### src/rtl/updi_uart_tx_if.sv
`default_nettype none
// ============================================================================
// Module      : updi_uart_tx_if
// Description : Byte handshake between a UPDI transmit client and the
//               updi_uart_tx serialiser (data, valid/ready, break request).
// Revision    : 1.0 - initial release
// ============================================================================
interface updi_uart_tx_if;
  logic [7:0] data_in;
  logic       data_valid;
  logic       data_ready;
  logic       send_break;

  // Client side: offers bytes and break requests.
  modport master (
    output data_in,
    output data_valid,
    output send_break,
    input  data_ready
  );

  // Serialiser side: consumes bytes, reports idle.
  modport slave (
    input  data_in,
    input  data_valid,
    input  send_break,
    output data_ready
  );
endinterface
`default_nettype wire

### src/rtl/updi_uart_tx.sv
`default_nettype none
// ============================================================================
// Module      : updi_uart_tx
// Description : UPDI frame serialiser. Sends 1 start, 8 data (LSB first),
//               even parity and STOP_BITS stop bits, or a BREAK (line held
//               low for BREAK_BITS bit periods). Bit timing comes from the
//               one-cycle baud_tick strobe.
// Revision    : 1.0 - initial release
// ============================================================================
module updi_uart_tx #(
  parameter int STOP_BITS  = 2,
  parameter int BREAK_BITS = 12
) (
  input  wire            clk_in,
  input  wire            rst_n,
  input  wire            baud_tick,
  updi_uart_tx_if.slave  bus,
  output logic           tx_out,
  output logic           tx_oe,
  output logic           tx_done
);

  localparam logic [7:0] c_stop_bits  = 8'(STOP_BITS);
  localparam logic [7:0] c_break_bits = 8'(BREAK_BITS);

  typedef enum logic [3:0] {
    S_IDLE      = 4'd0,
    S_ARMED     = 4'd1,
    S_START     = 4'd2,
    S_DATA      = 4'd3,
    S_PARITY    = 4'd4,
    S_STOP      = 4'd5,
    S_BRK_ARMED = 4'd6,
    S_BREAK     = 4'd7
  } state_t;

  state_t     r_state,   w_state_nxt;
  logic [7:0] r_shift,   w_shift_nxt;
  logic       r_parity,  w_parity_nxt;
  logic [2:0] r_idx,     w_idx_nxt;
  logic [7:0] r_count,   w_count_nxt;
  logic       r_tx_out,  w_tx_out_nxt;
  logic       r_tx_oe,   w_tx_oe_nxt;
  logic       r_tx_done, w_tx_done_nxt;

  // Idle is the only state that can accept new work.
  assign bus.data_ready = (r_state == S_IDLE);
  assign tx_out         = r_tx_out;
  assign tx_oe          = r_tx_oe;
  assign tx_done        = r_tx_done;

  // State and datapath registers; reset drops the line driver immediately.
  always_ff @(posedge clk_in or negedge rst_n) begin
    if (!rst_n) begin
      r_state   <= S_IDLE;
      r_shift   <= 8'h00;
      r_parity  <= 1'b0;
      r_idx     <= 3'd0;
      r_count   <= 8'd0;
      r_tx_out  <= 1'b1;
      r_tx_oe   <= 1'b0;
      r_tx_done <= 1'b0;
    end else begin
      r_state   <= w_state_nxt;
      r_shift   <= w_shift_nxt;
      r_parity  <= w_parity_nxt;
      r_idx     <= w_idx_nxt;
      r_count   <= w_count_nxt;
      r_tx_out  <= w_tx_out_nxt;
      r_tx_oe   <= w_tx_oe_nxt;
      r_tx_done <= w_tx_done_nxt;
    end
  end

  // Next-state and next-output decode; every bit change waits for a tick.
  always_comb begin
    w_state_nxt   = r_state;
    w_shift_nxt   = r_shift;
    w_parity_nxt  = r_parity;
    w_idx_nxt     = r_idx;
    w_count_nxt   = r_count;
    w_tx_out_nxt  = r_tx_out;
    w_tx_oe_nxt   = r_tx_oe;
    w_tx_done_nxt = 1'b0;

    case (r_state)
      S_IDLE: begin
        // A break request takes priority over a pending byte.
        if (bus.send_break) begin
          w_state_nxt = S_BRK_ARMED;
          w_tx_oe_nxt = 1'b1;
        end else if (bus.data_valid) begin
          w_shift_nxt  = bus.data_in;
          w_parity_nxt = ^bus.data_in;
          w_state_nxt  = S_ARMED;
          w_tx_oe_nxt  = 1'b1;
        end
      end
      S_ARMED: begin
        if (baud_tick) begin
          w_state_nxt  = S_START;
          w_tx_out_nxt = 1'b0;
        end
      end
      S_START: begin
        if (baud_tick) begin
          w_state_nxt  = S_DATA;
          w_tx_out_nxt = r_shift[0];
          w_shift_nxt  = r_shift >> 1;
          w_idx_nxt    = 3'd0;
        end
      end
      S_DATA: begin
        if (baud_tick) begin
          if (r_idx == 3'd7) begin
            w_state_nxt  = S_PARITY;
            w_tx_out_nxt = r_parity;
          end else begin
            w_tx_out_nxt = r_shift[0];
            w_shift_nxt  = r_shift >> 1;
            w_idx_nxt    = r_idx + 3'd1;
          end
        end
      end
      S_PARITY: begin
        if (baud_tick) begin
          w_state_nxt  = S_STOP;
          w_tx_out_nxt = 1'b1;
          w_count_nxt  = 8'd1;
        end
      end
      S_STOP: begin
        if (baud_tick) begin
          if (r_count == c_stop_bits) begin
            w_state_nxt   = S_IDLE;
            w_tx_oe_nxt   = 1'b0;
            w_tx_done_nxt = 1'b1;
          end else begin
            w_count_nxt = r_count + 8'd1;
          end
        end
      end
      S_BRK_ARMED: begin
        if (baud_tick) begin
          w_state_nxt  = S_BREAK;
          w_tx_out_nxt = 1'b0;
          w_count_nxt  = 8'd1;
        end
      end
      S_BREAK: begin
        if (baud_tick) begin
          if (r_count == c_break_bits) begin
            w_state_nxt   = S_IDLE;
            w_tx_out_nxt  = 1'b1;
            w_tx_oe_nxt   = 1'b0;
            w_tx_done_nxt = 1'b1;
          end else begin
            w_count_nxt = r_count + 8'd1;
          end
        end
      end
      default: begin
        w_state_nxt  = S_IDLE;
        w_tx_out_nxt = 1'b1;
        w_tx_oe_nxt  = 1'b0;
      end
    endcase
  end

endmodule
`default_nettype wire
### src/flat_wrapper.sv
// flat-port wrapper written by rule: the top's interface ports become plain ports
module updi_uart_tx_flat 
#(
  parameter int STOP_BITS  = 2,
  parameter int BREAK_BITS = 12
)
  (clk_in, rst_n, baud_tick, tx_out, tx_oe, tx_done, bus_data_in, bus_data_valid, bus_send_break, bus_data_ready);
  updi_uart_tx_if bus_i ();
  input  wire clk_in;
  input  wire rst_n;
  input  wire baud_tick;
  output logic tx_out;
  output logic tx_oe;
  output logic tx_done;
  input wire logic [$bits(bus_i.data_in)-1:0] bus_data_in;
  input wire logic [$bits(bus_i.data_valid)-1:0] bus_data_valid;
  input wire logic [$bits(bus_i.send_break)-1:0] bus_send_break;
  output wire logic [$bits(bus_i.data_ready)-1:0] bus_data_ready;
  assign bus_i.data_in = bus_data_in;
  assign bus_i.data_valid = bus_data_valid;
  assign bus_i.send_break = bus_send_break;
  assign bus_data_ready = bus_i.data_ready;
  updi_uart_tx #(.STOP_BITS(STOP_BITS), .BREAK_BITS(BREAK_BITS)) u_core (.clk_in(clk_in), .rst_n(rst_n), .baud_tick(baud_tick), .bus(bus_i), .tx_out(tx_out), .tx_oe(tx_oe), .tx_done(tx_done));
endmodule
### config.mk
export PLATFORM = ihp-sg13g2
export DESIGN_NAME = updi_uart_tx_flat
export DESIGN_NICKNAME = d
export VERILOG_FILES = /design/src/rtl/updi_uart_tx_if.sv /design/src/rtl/updi_uart_tx.sv /design/src/flat_wrapper.sv
export SDC_FILE = /design/constraint.sdc
export NUM_CORES = 1
export LEC_CHECK = 0
export ABC_AREA = 1
export ABC_CLOCK_PERIOD_IN_PS = 1400
export BUFFER_PORTS_ARGS = -buffer_cell sg13g2_buf_4
export CORE_MARGIN = 24
export CORE_UTILIZATION = 45
export CTS_BUF_LIST = sg13g2_buf_2 sg13g2_buf_4 sg13g2_buf_8
export CTS_CLUSTER_DIAMETER = 200
export CTS_CLUSTER_SIZE = 5
export DETAILED_ROUTE_END_ITERATION = 10
export PLACE_DENSITY = 0.64
export SLEW_MARGIN = 20
export SYNTH_ARGS = -nofsm -noshare
export SYNTH_HDL_FRONTEND = slang
export SYNTH_SLANG_ARGS = --single-unit
### constraint.sdc
create_clock -name clk_in -period 1.4 [get_ports clk_in]
set_input_delay 0.21 -clock clk_in [delete_from_list [all_inputs] [get_ports clk_in]]
set_output_delay 0.21 -clock clk_in [all_outputs]
set_load 0.01 [all_outputs]
==> results of run 1 <==
## power by group through the flow
stage	Clock [mW]	Sequential, mW	Combinational (mW)
floorplan	0	1.50	0.946
global placement	0	1.55	1.05
detailed placement	0	1.56	1.08
CTS	0.310	1.55	1.08
global route	0.337	1.58	1.23
finish	0.300	1.55	1.09
## critical path, cell delays in order, from the launching register on
cell      delay (ns)
dfrbpq_1        0.27
buf_2           0.16
nand2_1         0.12
inv_1           0.09
nand2_1         0.06
nor2_1          0.13
nor2_2          0.10
nand3_1         0.08
nand2_1         0.07
nand2_1         0.04
## synth_stat cells
cell type	number
and2_1	1
nor2b_1	2
nor2b_2	1
nand2_1	48
xor2_1	2
nor3_1	6
inv_4	1
mux2_1	7
buf_16	1
a21oi_1	15
nor4_1	1
nand2_2	3
dfrbpq_1	26
nand3_1	17
nand2b_1	2
nor3_2	2
buf_8	3
inv_1	22
xnor2_1	6
nor2_1	26
buf_1	1
a21oi_2	1
nand4_1	4
nor2_2	3
nand2b_2	1
o21ai_1	10
## layout make-up
type | instances | area [um2]
fillers | 354 | 2890
inverters | 23 | 131
multi-input cells | 158 | 1460
repair buffers | 25 | 303
flip-flops and latches | 26 | 1270
clock inverters | 2 | 10.9
clock buffers | 5 | 72.6
## per-stage QoR
step	power, mW	instances	util (%)	cell area [um2]
after CTS	2.94	239	52.9	3240
after floorplan	2.45	212	-	2980
after detailed placement	2.65	232	51.5	3160
after global routing	3.14	239	52.9	3250
after global placement	2.60	232	51.5	3160
final	2.94	239	52.9	3250
## sequential cells by signal, indices dropped and copies added, names as in the netlist
register / cells
u_core.r_count: 8
u_core.r_shift: 8
u_core.r_idx: 3
u_core.r_state: 3
u_core.r_parity: 1
u_core.tx_done: 1
u_core.tx_oe: 1
u_core.tx_out: 1
## logic make-up after synthesis
family	synth area share, %
XOR/XNOR	3.89
buffers and inverters	8.52
flip-flops	42.7
AND/OR/NAND/NOR	32.5
AO/OA/AOI/OAI	8.09
multiplexers	4.26
## per-layer routing
layer | vias to the layer above | track usage [%] | wire, um
Metal1 | 763 | - | -
Metal2 | 656 | 11.4 | 2580
Metal3 | 44 | 7.09 | 2290
Metal4 | 0 | 0.114 | 175
Metal5 | - | 0 | 0
## final timing paths
kind / end / slack (ns) / start
setup / recovery: u_core.r_state[0] / 0.17 / u_core.r_state[0]
hold / removal: u_core.r_shift[7] / 0.20 / bus_data_in[7]
setup reg to reg: u_core.r_state[0] / 0.17 / u_core.r_state[0]
hold reg to reg: u_core.tx_oe / 0.30 / u_core.tx_oe
max in group asynchronous: u_core.r_count[7] / 0.84 / rst_n
min in group asynchronous: u_core.r_idx[1] / 0.21 / rst_n
## repair_timing
item	CTS	global route
gates resized for setup	0	1
setup endpoints to repair	0	3
hold buffers	0	0
==> metrics.md, run 1 <==
| Metric | Value |
|---|---|
| Psw | `0.941 mW` |
| P_leak | `195 nW` |
| Crit path max fanout | `6` |
| Critical Path Start Type | `flip-flop` |
| Hold depth | `3` |
| Post-synthesis instance total | `212` |
| Post-route ant nets | `0` |
| Post-synthesis sequential area ratio | `42.7%` |
| Worst VDD drop | `10800 uV` |
| Seq cells post-synth | `26` |
| Worst slack at placement | `0.159 ns` |
| Gpl congestion | `0.545` |
| Final hold violations | `0` |
| Crit path capture type | `flip-flop` |
| Starting Density | `48.6%` |
| Vias | `1463` |
| Sequential share of power | `52.7%` |
| Slew headroom | `86.8%` |
| Largest net degree at the start of global routing | `9` |
| WL per Instance | `21.1 um` |
| Worst Reg-to-Reg Cells | `9` |
| Number of setup violations in the final report | `0` |
| CTS root buf | `buf_4` |
| Worst Hold Slack | `0.201 ns` |
| Die X-Extent | `129 um` |
| Remaining global-route overflow | `0` |
| Status | `complete, no violations` |
| Yosys warnings | `1` |
| Count of pins over their slew limit | `0` |
| Postcts setup bufs | `0` |
| Antenna cells | `0` |
| Syn_nets | `225` |
| Pin slew with the least headroom to its limit | `0.331 ns` |
| Ports | `17` |
| Pint | `2.00 mW` |
| Worst endpoint required time | `1.48 ns` |
| Layout cell share with drive strength beyond 1 | `15.1%` |
| Final cycle utilization of the critical path | `87.7%` |
| Clock buffer count from CTS | `5` |
| Synth top area share | `42.7%` |
| Switching part of the total | `32.0%` |
| Mapped Avg Cell Area | `14.1 um2` |
| P&R area growth vs syn | `8.82%` |
| CTS tree | `done` |
| Critical path data arrival time | `1.31 ns` |
| # clock sinks | `26` |
| Tap Count | `0` |
| Fmax | `814 MHz` |
| Setup TNS | `0 ns` |
| Synth Cell Area | `2980 um2` |
| Type of the worst setup path | `reg2reg` |
| DR pass1 iterations | `4` |
| # rows | `20` |
| Drt total wl | `5050 um` |
| HP Class | `in2reg` |
| Worst Skew | `0.00472 ns` |
| Skew-Pair Late Insertion Delay | `0.20 ns` |
| Max-fanout violation count | `0` |
| Max-cap viol count | `0` |
| Clk pwr share | `10.2%` |
| Commonest non-fill, non-tap cell in the layout | `nand2_1` |
| Total Nets Final | `252` |
| RSZ-0062 raised after global routing | `no` |
| Clk buf depth | `2` |
| Library cells used by synthesis | `26` |
| Initial antenna violation count | `0` |
| HPWL Detailed | `4160 um` |
| Die H | `129 um` |
| Core Region | `6130 um2` |
| Synth area leaders | `dfrbpq_1, nand2_1, nor2_1, nand3_1, a21oi_1` |
| Post-synth top area cell | `dfrbpq_1` |
| Combinational power share | `37.1%` |
| H-tree Lvls | `2` |
| Full die area | `16700 um2` |
| Final setup margin | `0.172 ns` |
| First-pass GRT wire length | `8420 um` |
| Tmin final | `1.23 ns` |
| Initial DRC count | `63` |
| IO buf count | `16` |
| Vias in the first global route | `1460` |
| Vias per inst | `6.12` |
| Residual DRC | `0` |
| GRT Util Overall | `4.52%` |
| PD cells | `904 nW/um2` |
| Clock transition at path regs | `0.05 ns` |
| Most frequent cells in the layout | `nand2_1, nor2_1, dfrbpq_1` |
No activity file was read; power rests on OpenSTA's default activity.
==> inputs of run 2 (changes only) <==
- RECOVER_POWER: unset -> 25
==> metrics.md, run 2 (same netlist as run 1, synthesis figures left out) <==
| Metric | Value |
|---|---|
| Setup TNS | `0 ns (unchanged)` |
| Combinational power share | `37.1% (about the same)` |
| Ports | `17 (unchanged)` |
| Status | `complete, no violations` |
| Full die area | `16700 um2 (unchanged)` |
| Largest net degree at the start of global routing | `9 (unchanged)` |
| Number of fill cells | `356 (+0.56%)` |
| Commonest non-fill, non-tap cell in the layout | `nand2_1` |
| IO buf count | `16 (unchanged)` |
| CTS tree | `done` |
| Postcts setup bufs | `0 (unchanged)` |
| Max-cap viol count | `0 (unchanged)` |
| Worst VDD drop | `10800 uV (about the same)` |
| Crit path top cell by count | `nand2_1` |
| Pin slew with the least headroom to its limit | `0.333 ns (+0.00153 ns)` |
| Critical Path Start Type | `flip-flop` |
| P_leak | `195 nW (about the same)` |
| Slowest stage delay, CP | `0.27 ns (about the same)` |
| Metal4 WL post-DR | `175 um (unchanged)` |
| Cts repair resizes | `0 (unchanged)` |
| Slowest CP cell | `dfrbpq_1` |
| Tap Count | `0 (unchanged)` |
| Psw | `0.940 mW (about the same)` |
| # clock sinks | `26 (unchanged)` |
| Clock buffer count from CTS | `5 (unchanged)` |
| Crit path max fanout | `6 (unchanged)` |
| Crit path capture type | `flip-flop` |
| P&R area growth vs syn | `8.52%` |
| Clock transition at path regs | `0.05 ns (about the same)` |
| Vias | `1460 (-0.21%)` |
| Tmin final | `1.23 ns (+0.000154 ns)` |
| Top flop regs | `u_core.r_count: 8 flops, u_core.r_shift: 8 flops` |
| Max-fanout violation count | `0 (unchanged)` |
| Initial DRC count | `63 (unchanged)` |
| HP Class | `in2reg` |
| Layout cell share with drive strength beyond 1 | `14.2% (-0.84 points)` |
| Gpl congestion | `0.545 (unchanged)` |
| WL Metal2 | `2590 um (+0.19%)` |
| Count of pins over their slew limit | `0 (unchanged)` |
| Pint | `1.99 mW (about the same)` |
| Final hold violations | `0 (unchanged)` |
| Switching part of the total | `32.0% (about the same)` |
| Worst endpoint required time | `1.48 ns (about the same)` |
| Multi-input logic area | `1460 um2 (unchanged)` |
| Crit-path cells | `buf_2, nand2_1, inv_1, nand2_1, nor2_1, nor2_2, nand3_1, nand2_1, nand2_1` |
| Vias in the first global route | `1460 (unchanged)` |
| Die H | `129 um (unchanged)` |
| HPWL Detailed | `4160 um (unchanged)` |
| Most frequent cells in the layout | `nand2_1, nor2_1, dfrbpq_1` |
| Sequential share of power | `52.7% (about the same)` |
| Slew headroom | `86.7% (about the same)` |
| Residual DRC | `0 (unchanged)` |
| Register Area | `1270 um2 (unchanged)` |
| Final cycle utilization of the critical path | `87.7% (about the same)` |
| Post-route ant nets | `0 (unchanged)` |
| Initial antenna violation count | `0 (unchanged)` |
| Core Region | `6130 um2 (unchanged)` |
| WL per Instance | `21.1 um (about the same)` |
| Vias per inst | `6.11 (-0.21%)` |
| CTS root buf | `buf_4` |
| Remaining global-route overflow | `0 (unchanged)` |
| Antenna cells | `0 (unchanged)` |
| Fmax | `814 MHz (about the same)` |
| Worst Skew | `0.00473 ns (+0.00000186 ns)` |
| H-tree Lvls | `2 (unchanged)` |
| DR pass1 iterations | `4 (unchanged)` |
| Drt total wl | `5050 um (about the same)` |
| Skew-Pair Late Insertion Delay | `0.20 ns (about the same)` |
| Type of the worst setup path | `reg2reg` |
| Number of setup violations in the final report | `0 (unchanged)` |
| Die X-Extent | `129 um (unchanged)` |
| PD cells | `907 nW/um2 (+0.23%)` |
| Clk pwr share | `10.2% (about the same)` |
| Starting Density | `48.6% (unchanged)` |
| RSZ-0062 raised after global routing | `no` |
| GRT Util Overall | `4.52% (unchanged)` |
| Layout Utilization | `52.8% (-0.15 points)` |
| First-pass GRT wire length | `8420 um (unchanged)` |
| # rows | `20 (unchanged)` |
| Critical path data arrival time | `1.31 ns (about the same)` |
| CTS Hold Buffers Added | `0 (unchanged)` |
| Total Nets Final | `252 (unchanged)` |
| Clk buf depth | `2 (unchanged)` |
| DR WL Metal3 | `2290 um (-0.26%)` |
[run 2: changes by cell type in the layout (fill, tap and decap cells not counted)]
cell | previous run | this run
buf_2 | 3 | 2
buf_4 | 21 | 20
buf_1 | 6 | 8
[run 2: power groups by stage]
stage | Clock, mW | Sequential [mW] | Combinational, mW
floorplan | 0 | 1.50 | 0.946
global placement | 0 | 1.55 | 1.05
detailed placement | 0 | 1.56 | 1.08
CTS | 0.310 | 1.55 | 1.08
global route | 0.337 | 1.58 | 1.23
finish | 0.300 | 1.55 | 1.09
[run 2: layout make-up]
| type | count | share of cell area [%] |
|---|---|---|
| repair buffers | 25 | 9.08 |
| inverters | 23 | 4.04 |
| clock buffers | 5 | 2.24 |
| flip-flops and latches | 26 | 39.3 |
| multi-input cells | 158 | 45.0 |
| clock inverters | 2 | 0.336 |
[run 2: critical path: cells and delay by family (launching register included)]
family / cells / cell delay, ns
simple gates: 7 / 0.60
buf+inv: 2 / 0.25
flops: 1 / 0.27
[run 2: worst paths after layout]
| kind | slack, ns | cells past startpoint | to | from |
|---|---|---|---|---|
| min reg2reg | 0.30 | 2 | u_core.tx_oe | u_core.tx_oe |
| min in group asynchronous | 0.31 | 1 | u_core.r_idx[1] | rst_n |
| min | 0.20 | 3 | u_core.r_shift[7] | bus_data_in[7] |
| max | 0.17 | 9 | u_core.r_state[0] | u_core.r_state[0] |
| max reg2reg | 0.17 | 9 | u_core.r_state[0] | u_core.r_state[0] |
| max in group asynchronous | 0.68 | 3 | u_core.r_count[7] | rst_n |
[run 2: through the flow]
step	hold slack [ns]	setup WS (ns)	cells	instance area, um2	power [mW]
finish	0.201	0.172	239	3240	2.93
global route	0.193	0.0313	239	3240	3.14
detailed placement	0.286	0.159	232	3160	2.65
CTS	0.196	0.139	239	3240	2.94
global placement	0.272	0.253	232	3160	2.60
floorplan	0.261	0.394	212	2980	2.45
[run 2: routing by layer]
metal / GRT usage [%] / vias to the layer above / share of wire [%]
Metal1: - / 763 / -
Metal2: 11.4 / 653 / 51
Metal3: 7.09 / 44 / 45
Metal4: 0.114 / 0 / 3.5
Metal5: 0 / - / 0
